<file path="config.mk">
export PLATFORM = ihp-sg13g2
export DESIGN_NAME = dram_sched_flat
export DESIGN_NICKNAME = d
export VERILOG_FILES = /design/src/rtl/dram_sched_if.sv /design/src/rtl/dram_sched.sv /design/src/flat_wrapper.sv
export SDC_FILE = /design/constraint.sdc
export NUM_CORES = 1
export LEC_CHECK = 0
export ABC_AREA = 1
export BUFFER_PORTS_ARGS = -buffer_cell sg13g2_buf_2
export CAP_MARGIN = 10
export CORE_ASPECT_RATIO = 1.2
export CORE_MARGIN = 18
export CORE_UTILIZATION = 40
export DETAILED_ROUTE_END_ITERATION = 10
export PLACE_DENSITY_LB_ADDON = 0.12
export SLEW_MARGIN = 20
export SYNTH_ARGS = -nofsm -noshare
export SYNTH_HDL_FRONTEND = slang
export SYNTH_SLANG_ARGS = --single-unit
</file>
<file path="constraint.sdc">
create_clock -name CLK_FSB -period 1.4 [get_ports CLK_FSB]
set_input_delay 0.35 -clock CLK_FSB [delete_from_list [all_inputs] [get_ports CLK_FSB]]
set_output_delay 0.35 -clock CLK_FSB [all_outputs]
set_load 0.005 [all_outputs]
</file>
<file path="src/rtl/dram_sched_if.sv">
`default_nettype none
// +-------------------------------------------------------------------------+
// | dram_sched_if : requester handshakes and DRAM pins of the scheduler     |
// | Rev 1.0                                                                 |
// +-------------------------------------------------------------------------+
interface dram_sched_if;
  logic        CpuReq;
  logic        CpuWE;
  logic [1:0]  CpuBE;
  logic [20:0] CpuA;      // word address A[21:1]
  logic        CpuAck;
  logic        DmaReq;
  logic [20:0] DmaA;
  logic        DmaAck;
  logic        RefReq;
  logic        RefUrgent;
  logic        RefAck;
  logic [11:0] RA;
  logic        nRAS;
  logic        nCAS;
  logic        nRAMUWE;
  logic        nRAMLWE;
  logic        nOE;
  logic        Busy;

  modport master (
    output CpuReq, CpuWE, CpuBE, CpuA, DmaReq, DmaA, RefReq, RefUrgent,
    input  CpuAck, DmaAck, RefAck, RA, nRAS, nCAS, nRAMUWE, nRAMLWE, nOE, Busy
  );

  modport slave (
    input  CpuReq, CpuWE, CpuBE, CpuA, DmaReq, DmaA, RefReq, RefUrgent,
    output CpuAck, DmaAck, RefAck, RA, nRAS, nCAS, nRAMUWE, nRAMLWE, nOE, Busy
  );
endinterface
`default_nettype wire

</file>
<file path="src/rtl/dram_sched.sv">
`default_nettype none
// +-------------------------------------------------------------------------+
// | dram_sched : CPU / DMA / refresh arbiter and fixed-timing DRAM sequencer |
// | Rev 1.0                                                                 |
// +-------------------------------------------------------------------------+
module dram_sched #(
  parameter int TRCD     = 1,
  parameter int TCAS     = 2,
  parameter int TRP      = 2,
  parameter int TRAS_REF = 3
) (
  input  wire logic   CLK_FSB,
  input  wire logic   RES,
  dram_sched_if.slave bus
);

  typedef enum logic [2:0] {
    IDLE  = 3'd0,
    ROW   = 3'd1,
    COL   = 3'd2,
    REF_C = 3'd3,
    REF_R = 3'd4,
    PRE   = 3'd5
  } state_t;

  state_t      state_q, state_d;
  logic [1:0]  cnt_q, cnt_d;
  logic [20:0] addr_q, addr_d;
  logic        we_q, we_d;
  logic [1:0]  be_q, be_d;
  logic        dma_q, dma_d;
  logic        last_dma_q, last_dma_d;
  logic        cpu_served_q, cpu_served_d;
  logic        dma_served_q, dma_served_d;
  logic [11:0] ra_q, ra_d;
  logic        nras_q, nras_d;
  logic        ncas_q, ncas_d;
  logic        nuwe_q, nuwe_d;
  logic        nlwe_q, nlwe_d;
  logic        noe_q, noe_d;
  logic        cpu_ack_q, cpu_ack_d;
  logic        dma_ack_q, dma_ack_d;
  logic        ref_ack_q, ref_ack_d;
  logic        busy_q, busy_d;

  logic        cpu_elig;
  logic        dma_elig;
  logic        col_d;
  logic        ack_d;

  always_comb begin
    state_d    = state_q;
    cnt_d      = cnt_q + 2'd1;
    addr_d     = addr_q;
    we_d       = we_q;
    be_d       = be_q;
    dma_d      = dma_q;
    last_dma_d = last_dma_q;
    ra_d       = ra_q;

    cpu_elig = bus.CpuReq && !cpu_served_q;
    // DMA yields once to an eligible CPU after each DMA grant
    dma_elig = bus.DmaReq && !dma_served_q && !(last_dma_q && cpu_elig);

    case (state_q)
      IDLE: begin
        cnt_d = 2'd0;
        if (bus.RefUrgent) begin
          state_d = REF_C;
        end else if (dma_elig) begin
          state_d    = ROW;
          addr_d     = bus.DmaA;
          we_d       = 1'b0;
          be_d       = 2'b11;
          dma_d      = 1'b1;
          last_dma_d = 1'b1;
        end else if (cpu_elig) begin
          state_d    = ROW;
          addr_d     = bus.CpuA;
          we_d       = bus.CpuWE;
          be_d       = bus.CpuBE;
          dma_d      = 1'b0;
          last_dma_d = 1'b0;
        end else if (bus.RefReq) begin
          state_d = REF_C;
        end
      end
      ROW: if (cnt_q == 2'(TRCD - 1)) begin
        state_d = COL;
        cnt_d   = 2'd0;
      end
      COL: if (cnt_q == 2'(TCAS - 1)) begin
        state_d = PRE;
        cnt_d   = 2'd0;
      end
      REF_C: begin
        state_d = REF_R;
        cnt_d   = 2'd0;
      end
      REF_R: if (cnt_q == 2'(TRAS_REF - 1)) begin
        state_d = PRE;
        cnt_d   = 2'd0;
      end
      PRE: if (cnt_q == 2'(TRP - 1)) begin
        state_d = IDLE;
        cnt_d   = 2'd0;
      end
      default: begin
        state_d = IDLE;
        cnt_d   = 2'd0;
      end
    endcase

    if (state_q == IDLE && state_d == ROW)
      ra_d = {1'b0, addr_d[20:10]};
    else if (state_q == ROW && state_d == COL)
      ra_d = {2'b00, addr_q[9:0]};

    // Outputs are registered, so they are decoded from the next state
    col_d     = (state_d == COL);
    ack_d     = col_d && (cnt_d == 2'(TCAS - 1));
    nras_d    = !(state_d inside {ROW, COL, REF_R});
    ncas_d    = !(state_d inside {COL, REF_C, REF_R});
    noe_d     = !(col_d && !we_d);
    nuwe_d    = !(col_d && we_d && be_d[1]);
    nlwe_d    = !(col_d && we_d && be_d[0]);
    cpu_ack_d = ack_d && !dma_d;
    dma_ack_d = ack_d && dma_d;
    ref_ack_d = (state_d == REF_C);
    busy_d    = (state_d != IDLE);

    cpu_served_d = bus.CpuReq ? (cpu_served_q || cpu_ack_d) : 1'b0;
    dma_served_d = bus.DmaReq ? (dma_served_q || dma_ack_d) : 1'b0;
  end

  always_ff @(posedge CLK_FSB) begin
    if (RES) begin
      state_q      <= IDLE;
      cnt_q        <= 2'd0;
      addr_q       <= '0;
      we_q         <= 1'b0;
      be_q         <= 2'b00;
      dma_q        <= 1'b0;
      last_dma_q   <= 1'b0;
      cpu_served_q <= 1'b0;
      dma_served_q <= 1'b0;
      ra_q         <= '0;
      nras_q       <= 1'b1;
      ncas_q       <= 1'b1;
      nuwe_q       <= 1'b1;
      nlwe_q       <= 1'b1;
      noe_q        <= 1'b1;
      cpu_ack_q    <= 1'b0;
      dma_ack_q    <= 1'b0;
      ref_ack_q    <= 1'b0;
      busy_q       <= 1'b0;
    end else begin
      state_q      <= state_d;
      cnt_q        <= cnt_d;
      addr_q       <= addr_d;
      we_q         <= we_d;
      be_q         <= be_d;
      dma_q        <= dma_d;
      last_dma_q   <= last_dma_d;
      cpu_served_q <= cpu_served_d;
      dma_served_q <= dma_served_d;
      ra_q         <= ra_d;
      nras_q       <= nras_d;
      ncas_q       <= ncas_d;
      nuwe_q       <= nuwe_d;
      nlwe_q       <= nlwe_d;
      noe_q        <= noe_d;
      cpu_ack_q    <= cpu_ack_d;
      dma_ack_q    <= dma_ack_d;
      ref_ack_q    <= ref_ack_d;
      busy_q       <= busy_d;
    end
  end

  assign bus.RA      = ra_q;
  assign bus.nRAS    = nras_q;
  assign bus.nCAS    = ncas_q;
  assign bus.nRAMUWE = nuwe_q;
  assign bus.nRAMLWE = nlwe_q;
  assign bus.nOE     = noe_q;
  assign bus.CpuAck  = cpu_ack_q;
  assign bus.DmaAck  = dma_ack_q;
  assign bus.RefAck  = ref_ack_q;
  assign bus.Busy    = busy_q;

endmodule
`default_nettype wire

</file>
<file path="src/flat_wrapper.sv">
// flat-port wrapper written by rule: the top's interface ports become plain ports
module dram_sched_flat 
#(
  parameter int TRCD     = 1,
  parameter int TCAS     = 2,
  parameter int TRP      = 2,
  parameter int TRAS_REF = 3
)
  (CLK_FSB, RES, bus_CpuReq, bus_CpuWE, bus_CpuBE, bus_CpuA, bus_DmaReq, bus_DmaA, bus_RefReq, bus_RefUrgent, bus_CpuAck, bus_DmaAck, bus_RefAck, bus_RA, bus_nRAS, bus_nCAS, bus_nRAMUWE, bus_nRAMLWE, bus_nOE, bus_Busy);
  dram_sched_if bus_i ();
  input  wire logic CLK_FSB;
  input  wire logic RES;
  input wire logic [$bits(bus_i.CpuReq)-1:0] bus_CpuReq;
  input wire logic [$bits(bus_i.CpuWE)-1:0] bus_CpuWE;
  input wire logic [$bits(bus_i.CpuBE)-1:0] bus_CpuBE;
  input wire logic [$bits(bus_i.CpuA)-1:0] bus_CpuA;
  input wire logic [$bits(bus_i.DmaReq)-1:0] bus_DmaReq;
  input wire logic [$bits(bus_i.DmaA)-1:0] bus_DmaA;
  input wire logic [$bits(bus_i.RefReq)-1:0] bus_RefReq;
  input wire logic [$bits(bus_i.RefUrgent)-1:0] bus_RefUrgent;
  output wire logic [$bits(bus_i.CpuAck)-1:0] bus_CpuAck;
  output wire logic [$bits(bus_i.DmaAck)-1:0] bus_DmaAck;
  output wire logic [$bits(bus_i.RefAck)-1:0] bus_RefAck;
  output wire logic [$bits(bus_i.RA)-1:0] bus_RA;
  output wire logic [$bits(bus_i.nRAS)-1:0] bus_nRAS;
  output wire logic [$bits(bus_i.nCAS)-1:0] bus_nCAS;
  output wire logic [$bits(bus_i.nRAMUWE)-1:0] bus_nRAMUWE;
  output wire logic [$bits(bus_i.nRAMLWE)-1:0] bus_nRAMLWE;
  output wire logic [$bits(bus_i.nOE)-1:0] bus_nOE;
  output wire logic [$bits(bus_i.Busy)-1:0] bus_Busy;
  assign bus_i.CpuReq = bus_CpuReq;
  assign bus_i.CpuWE = bus_CpuWE;
  assign bus_i.CpuBE = bus_CpuBE;
  assign bus_i.CpuA = bus_CpuA;
  assign bus_i.DmaReq = bus_DmaReq;
  assign bus_i.DmaA = bus_DmaA;
  assign bus_i.RefReq = bus_RefReq;
  assign bus_i.RefUrgent = bus_RefUrgent;
  assign bus_CpuAck = bus_i.CpuAck;
  assign bus_DmaAck = bus_i.DmaAck;
  assign bus_RefAck = bus_i.RefAck;
  assign bus_RA = bus_i.RA;
  assign bus_nRAS = bus_i.nRAS;
  assign bus_nCAS = bus_i.nCAS;
  assign bus_nRAMUWE = bus_i.nRAMUWE;
  assign bus_nRAMLWE = bus_i.nRAMLWE;
  assign bus_nOE = bus_i.nOE;
  assign bus_Busy = bus_i.Busy;
  dram_sched #(.TRCD(TRCD), .TCAS(TCAS), .TRP(TRP), .TRAS_REF(TRAS_REF)) u_core (.CLK_FSB(CLK_FSB), .RES(RES), .bus(bus_i));
endmodule
</file>
==> results of run 1 <==
==> final timing paths <==
kind                                           from             endpoint  slack (ps)
worst max-delay path              u_core.state_q[0]    u_core.bus.DmaAck         170
worst min-delay path                     bus_CpuReq  u_core.cpu_served_q         270
worst max register to register    u_core.state_q[0]    u_core.bus.DmaAck         170
worst min register to register  u_core.cpu_served_q  u_core.cpu_served_q         300
==> flip-flops by register name, indices dropped and copies added, names as in the netlist, 2 cells and up <==
register / cells
u_core.addr_q: 19
u_core.bus.RA: 11
u_core.state_q: 3
u_core.be_q: 2
u_core.cnt_q: 2
==> power by group through the flow <==
stage / clock, W / sequential, W / combinational, W
finish: 0.000576 / 0.00254 / 0.00128
global route: 0.000651 / 0.00256 / 0.00147
CTS: 0.000598 / 0.00254 / 0.00128
detailed placement: 0 / 0.00257 / 0.00127
global placement: 0 / 0.00257 / 0.00126
floorplan: 0 / 0.00255 / 0.000794
==> cells by family after synthesis <==
group	after synthesis	share of synthesized area, %
AND/OR/NAND/NOR	185	31.15
AO/OA/AOI/OAI	61	11.42
flip-flops	51	51.55
buffers and inverters	41	5.578
other	2	0.2995
==> Yosys cell counts (all sizes together) <==
| cell | number |
|---|---|
| and3 | 8 |
| inv | 25 |
| nand2b | 15 |
| tielo | 1 |
| and2 | 1 |
| nor4 | 1 |
| buf | 16 |
| nor3 | 6 |
| a21oi | 39 |
| nand3b | 2 |
| o21ai | 22 |
| nand3 | 14 |
| tiehi | 1 |
| nor2b | 4 |
| nand2 | 84 |
| nor2 | 43 |
| dfrbpq | 51 |
| nand4 | 7 |
==> critical path, stage by stage, from the launching register on <==
cell      delay (ps)
dfrbpq_1         240
nor2_2           100
nand3_1          140
buf_1            140
inv_1             40
nand2_1          160
nand2_1           80
nand3_1          120
nor2_1            80
==> area by class of cell <==
class                      instances  share of cell area (%)
tie                               52                   6.059
sequential                        51                   40.11
inverter                          25                   2.272
clock buffer                       9                   2.097
multi-input combinational        246                   33.24
clock inverter                     5                  0.4369
timing repair buffer             110                   15.79
==> through the flow <==
step                      cells  area (µm²)  worst slack [ps]  total power (W)  hold slack [ps]
after global placement      483        6055            -34.36         0.003826            279.3
after detailed placement    483        6055            -77.07         0.003841            284.7
after CTS                   497        6213             103.1         0.004419            259.8
after floorplan             390        5209             133.0         0.003343            270.2
final                       498        6229             167.7         0.004397            272.5
after global routing        498        6229            -6.153         0.004684            254.4
==> routing by layer <==
layer	vias to the layer above	GRT usage, %
Metal2	1039	18.06
Metal5	-	0
Metal3	29	9.813
Metal1	1401	-
Metal4	0	0
==> timing repair <==
action / in CTS / in global routing
setup buffers: 0 / 1
resized for setup: 0 / 3
setup endpoints to repair: 0 / 11
==> out/metrics.yaml, run 1 <==
status:
  status: "finished clean"
yosys:
  syn-mean-instance-area_um2: 14.25
  yosysSeqAreaShare_pct: 51.55
  synth_area_leader_cell: "dfrbpq_1"
  synthCells: 340
  yosys_register_bits: 51
  synth.area.top_cells: "dfrbpq_1, nand2_1, a21oi_1"
  ys_types: 22
  ys_warn_count: 1
  syn-cell-area_um2: 4846
  synth_top_area_share_pct: 51.55
drt:
  drc: 0
  avgViaCountPerCell: 4.958
  firstDrtPassIters: 4
  vias: 2469
  wl_per_cell_um: 20.38
  wl_metal4_um: 211
  drtIter0Drc: 132
  final_antenna_net_count: 0
  top_layer: "Metal4"
  wl_um: 10150
  wl_metal2_um: 5939
  routed-wl-metal3_um: 3998
worst_setup_path:
  arrival_ps: 1340
  reg2reg_depth: 8
  worstSetupStartpointType: "flop"
  critPathMaxFanout: 8
  worstSetupPathType: "reg2reg"
  required_ps: 1500
  end_kind: "flop"
grt:
  grt_usage_pct: 6.752
  antenna_found_initial: 0
  grt_pass1_wl_um: 15900
  grt_max_degree: 9
  grt_overflow: 0
  grt_pass1_vias: 2567
power:
  intPower_w: 0.003218
  p_leak_nw: 359.0
  clkPwrFrac_pct: 13.1
  seqPwrFrac_pct: 57.8
  ir_worst_vdd_mv: 30.29
  swShare_pct: 26.82
  share_comb_of_total_power_pct: 29.1
  power.density_nw_per_um2: 706.0
  switchingPower_w: 0.001179
timing:
  drv_fanout: 0
  setup_viol: 0
  slew_viol_final: 0
  max_freq_ghz: 0.8115
  grt_setup_unrepaired: "true"
  tightest_slew_ps: 194.9
  finClkSkew_ps: 4.875
  period_minus_slack_ps: 1232
  slew_headroom_pct: 92.23
  finalSetupTns_ps: 0
  fin_crit_sh_pct: 88.02
  finalHoldViolations: 0
floorplanning:
  die_area_um2: 21370
  rows: 31
  die_x_um: 136.5
  die_height_um: 156.6
  core_area_um2: 11700
  pin_count: 72
  num_tap_cells: 0
  start_util_pct: 41.42
final_layout:
  finalNetCount: 546
  n_antenna_cell: 0
  num-fill-cells: 727
  drive_above_1_share_pct: 20.08
  multi_input_area_um2: 2070
  fin_util_pct: 53.24
  area_growth_pct: 28.53
  final_cell_mix: "nand2_1, buf_2, dfrbpq_1, tiehi"
  regArea_um2: 2498
  layout_commonest_cell: "nand2_1"
clocking:
  root_buffer: "buf_4"
  cts.sinks: 51
  clk_path_buf_depth: 2
  clk_pin_slew_worst_paths_ps: 50
  cts_tree: "built"
  insertion_delay_ps: 230
  numCtsBuffers: 9
  cts_hold_buf: 0
  cts_max_level: 3
placement:
  dp_hpwl_um: 8408
  port_buffers: 70
  place.gp.congestion: 0.4871
job:
  cap_violations: 0
worst_hold_path:
  holdPathStages: 3
  hp-class: "in2reg"
Power figures use the tool's default switching activity.
==> run 2, diff against run 1 <==
- CAP_MARGIN: 10 -> 20
- CELL_PAD_IN_SITES_DETAIL_PLACEMENT: not set -> 1
- CELL_PAD_IN_SITES_GLOBAL_PLACEMENT: not set -> 1
==> out/metrics.yaml, run 2 (synthesis gave the netlist of run 1 again) <==
final_layout:
  final_area_um2: 6361
  top_register: "u_core.addr_q"
  largest_reg_flops: 19
  final_cell_mix: "nand2_1, buf_2, tiehi"
  drive_above_1_share_pct: 19.96
  finalNetCount: 559
  final_cell_count_no_fill: 511
  layout_commonest_cell: "nand2_1"
  area_growth_pct: 31.26
  n_antenna_cell: 0
clocking:
  root_buffer: "buf_4"
  cts.sinks: 51
  clk_pin_slew_worst_paths_ps: 50
  cts_hold_buf: 0
  insertion_delay_ps: 240
  cts_max_level: 3
  clk_path_buf_depth: 2
  cts_tree: "built"
  numCtsBuffers: 9
worst_setup_path:
  required_ps: 1520
  cp_cell_sequence: "nor2_2 > nand3_1 > nor2_2 > buf_2 > buf_1 > nand4_1 > nand2_1"
  cpPeakStageDelay_ps: 230
  critPathMaxFanout: 6
  cpMostUsedCell: "nor2_2"
  cp_slowest_cell: "dfrbpq_1"
  worstSetupStartpointType: "flop"
  arrival_ps: 1420
  end_kind: "flop"
  worstSetupPathType: "reg2reg"
timing:
  drv_fanout: 0
  grt_setup_unrepaired: "true"
  finClkSkew_ps: 6.544
  finalHoldViolations: 0
  slew_headroom_pct: 91.99
  setup_viol: 0
  max_freq_ghz: 0.7686
  slew_viol_final: 0
  tightest_slew_ps: 200.9
  fin_crit_sh_pct: 92.93
  period_minus_slack_ps: 1301
job:
  cap_violations: 0
drt:
  final_antenna_net_count: 0
  routed-wl-metal3_um: 4142
  avgViaCountPerCell: 5.059
  wl_metal2_um: 7457
  drtIter0Drc: 143
  wl_per_cell_um: 22.86
  wl_metal4_um: 80
  drc: 0
  wl_um: 11680
  vias: 2585
  firstDrtPassIters: 4
status:
  status: "finished clean"
placement:
  place.gp.congestion: 0.4653
  port_buffers: 70
  dp_hpwl_um: 9819
  dpl_cell_area_um2: 6185
  dp_cells: 496
power:
  ir_worst_vdd_mv: 12.39
  intPower_w: 0.003248
  share_comb_of_total_power_pct: 30.4
  switchingPower_w: 0.001249
  seqPwrFrac_pct: 56.7
  p_leak_nw: 305.6
  clkPwrFrac_pct: 12.9
  power.density_nw_per_um2: 707.1
  swShare_pct: 27.77
grt:
  grt_overflow: 0
  grt_max_degree: 9
  antenna_found_initial: 0
  grt_pass1_vias: 2715
  grt_usage_pct: 7.766
  grt_pass1_wl_um: 18010
floorplanning:
  rows: 31
  die_area_um2: 21370
  die_height_um: 156.6
  core_area_um2: 11700
  die_x_um: 136.5
  start_util_pct: 41.42
  num_tap_cells: 0
  pin_count: 72
worst_hold_path:
  hp-class: "in2reg"
## run 2: final timing paths
path         slack [ps]  cells after the start                   to           startpoint
min                 270                      3  u_core.dma_served_q           bus_DmaReq
max                 100                      7     u_core.bus.RA[5]    u_core.state_q[1]
max reg2reg         100                      7     u_core.bus.RA[5]    u_core.state_q[1]
min reg2reg         310                      2  u_core.dma_served_q  u_core.dma_served_q
## run 2: layout make-up
class / instances / area, µm²
inverters: 25 / 141.5
clock inverters: 5 / 27.22
clock buffers: 9 / 130.6
multi-input cells: 246 / 2070
fillers: 883 / 5338
repair buffers: 123 / 1114
flip-flops and latches: 51 / 2500
tie cells: 52 / 377.4
## run 2: what timing repair did
item,4_1_cts,5_1_grt
setup endpoints to repair,0,22
endpoints found under the hold margin,0,0
setup buffers,0,1
resized for setup,0,4
## run 2: power by group through the flow
stage | combinational (W) | sequential, W | clock [W]
floorplan | 0.000794 | 0.00255 | 0
global placement | 0.00131 | 0.00257 | 0
detailed placement | 0.00135 | 0.00258 | 0
CTS | 0.00137 | 0.00255 | 0.000602
global route | 0.00155 | 0.00257 | 0.000656
finish | 0.00137 | 0.00255 | 0.000581
## run 2: critical path, delay by kind of cell, from the launching register on
family	cells	cell delay, ps
and+or+nand+nor	5	680
buffers and inverters	2	280
DFF	1	230
## run 2: routing by layer
metal	vias up	share of wire (%)	track usage [%]
Metal5	-	0	0
Metal4	0	0.68	0
Metal3	16	35	10.00
Metal2	1139	64	22.41
Metal1	1430	-	-
## run 2: per-stage QoR
stage	total power [W]	hold WS [ps]	util (%)	setup WS (ps)	setup TNS (ps)
after floorplan	0.003343	270.2	-	133.0	0
after global placement	0.003875	279.7	52.87	-12.82	-18.74
after CTS	0.004518	254.2	54.22	29.62	0
final	0.004498	267.8	54.37	99.02	0
after global routing	0.004781	242.2	54.37	-19.06	-48.03
after detailed placement	0.003936	294.8	52.87	-101.6	-959.3
==> run 3, diff against run 2 <==
- CORE_UTILIZATION: 40 -> 41
==> out/metrics.yaml, run 3 (synthesis gave the netlist of run 1 again) <==
status:
  status: "finished clean"
clocking:
  clk_path_buf_depth: 2
  numCtsBuffers: 9
  root_buffer: "buf_4"
  insertion_delay_ps: 230
  cts_tree: "built"
  clk_pin_slew_worst_paths_ps: 50
  cts_max_level: 3
  cts.sinks: 51
placement:
  place.gp.congestion: 0.4629
  port_buffers: 70
  dpl_cell_area_um2: 6131
  dp_hpwl_um: 9554
grt:
  antenna_found_initial: 0
  grt_max_degree: 9
  grt_usage_pct: 7.637
  grt_overflow: 0
  grt_pass1_wl_um: 17720
  grt_pass1_vias: 2697
floorplanning:
  core_area_um2: 11590
  die_area_um2: 20980
  start_util_pct: 41.83
  rows: 31
  pin_count: 72
  num_tap_cells: 0
  die_x_um: 135.2
  die_height_um: 155.1
timing:
  finClkSkew_ps: 6.472
  finalHoldViolations: 0
  slew_viol_final: 0
  drv_fanout: 0
  period_minus_slack_ps: 1279
  max_freq_ghz: 0.7818
  fin_crit_sh_pct: 91.36
  tightest_slew_ps: 177.1
  grt_setup_unrepaired: "false"
  holdWs_ps: 303.1
  slew_headroom_pct: 92.94
  setup_viol: 0
worst_hold_path:
  hp-class: "reg2reg"
worst_setup_path:
  crit_start: "u_core.state_q[0]"
  required_ps: 1510
  cp_cell_sequence: "nor2_2 > nand3_1 > nor2_2 > buf_2 > buf_1 > nand3_1 > nand2_1"
  cp_slowest_cell: "dfrbpq_1"
  critPathMaxFanout: 8
  worstSetupStartpointType: "flop"
  r2r_end: "u_core.bus.RA[4]"
  reg2reg_setup_slack_ps: 120
  timing.rr.start: "u_core.state_q[0]"
  worstSetupPathType: "reg2reg"
  reg2reg_depth: 7
  end_kind: "flop"
  crit_path_end: "u_core.bus.RA[4]"
  cpPeakStageDelay_ps: 250
  arrival_ps: 1390
final_layout:
  area_growth_pct: 30.21
  top_register: "u_core.addr_q"
  largest_reg_flops: 19
  final_cell_mix: "nand2_1, buf_2, dfrbpq_1, tiehi, a21oi_1"
  num-fill-cells: 896
  n_antenna_cell: 0
  finalNetCount: 552
  final_area_um2: 6310
  drive_above_1_share_pct: 19.44
  layout_commonest_cell: "nand2_1"
drt:
  avgViaCountPerCell: 5.048
  drtIter0Drc: 127
  vias: 2544
  wl_per_cell_um: 22.65
  wl_um: 11420
  final_antenna_net_count: 0
  drc: 0
  firstDrtPassIters: 4
power:
  p_leak_nw: 295.8
  power.density_nw_per_um2: 713.7
  ir_worst_vdd_mv: 5.974
job:
  cap_violations: 0
run 3: cell count changes in the layout (fill, tap and decap cells not counted), sizes merged:
cell,before,now
buf,132,125
run 3: what timing repair did:
action / CTS / global route
hold buffers: 0 / 0
endpoints found under the setup margin: 0 / 15
setup buffers: 0 / 1
gates resized for setup: 0 / 4
run 3: layout make-up:
class | instances | area, µm² | area share [%]
multi-input combinational | 246 | 2077 | 32.92
clock buffer | 9 | 130.6 | 2.070
sequential | 51 | 2498 | 39.59
clock inverter | 5 | 27.22 | 0.4313
inverter | 25 | 141.5 | 2.243
tie | 52 | 377.4 | 5.980
timing repair buffer | 116 | 1058 | 16.76
run 3: worst min-delay path by stage:
stage / startpoint / end / depth (start not counted)
after floorplan: u_core.cpu_served_q / u_core.cpu_served_q / 2
after global placement: u_core.dma_served_q / u_core.dma_served_q / 2
after detailed placement: u_core.cpu_served_q / u_core.cpu_served_q / 2
after CTS: u_core.dma_served_q / u_core.dma_served_q / 2
after global routing: RES / u_core.bus.RA[10] / 2
final: u_core.dma_served_q / u_core.dma_served_q / 2
run 3: critical path, delay by kind of cell (launching register included):
| family | cells | cell delay (ps) |
|---|---|---|
| buf+inv | 2 | 320 |
| simple gates | 5 | 580 |
| flops | 1 | 250 |
run 3: report_power, final:
| part | switching (W) | total, W | internal, W |
|---|---|---|---|
| clock network | 0.000337 | 0.000586 | 0.000248 |
| logic | 0.000811 | 0.00138 | 0.000567 |
| registers | 0.000105 | 0.00254 | 0.00244 |
run 3: per-layer routing:
layer   global-route usage, %  routed length, µm
Metal5                      0                  0
Metal4                      0                173
Metal3                  9.685               3975
Metal2                  22.28               7267
run 3: stage by stage:
step / power (W) / setup slack, ps / cells / TNS (ps) / util [%]
2_1_floorplan: 0.003343 / 133.0 / 390 / 0 / -
3_3_place_gp: 0.003882 / -24.87 / 489 / -121.4 / 52.91
3_5_place_dp: 0.003939 / -103.0 / 489 / -1238 / 52.91
4_1_cts: 0.004529 / 58.18 / 503 / 0 / 54.28
5_1_grt: 0.004804 / 7.047 / 504 / 0 / 54.46
6_report: 0.004504 / 120.9 / 504 / 0 / 54.46
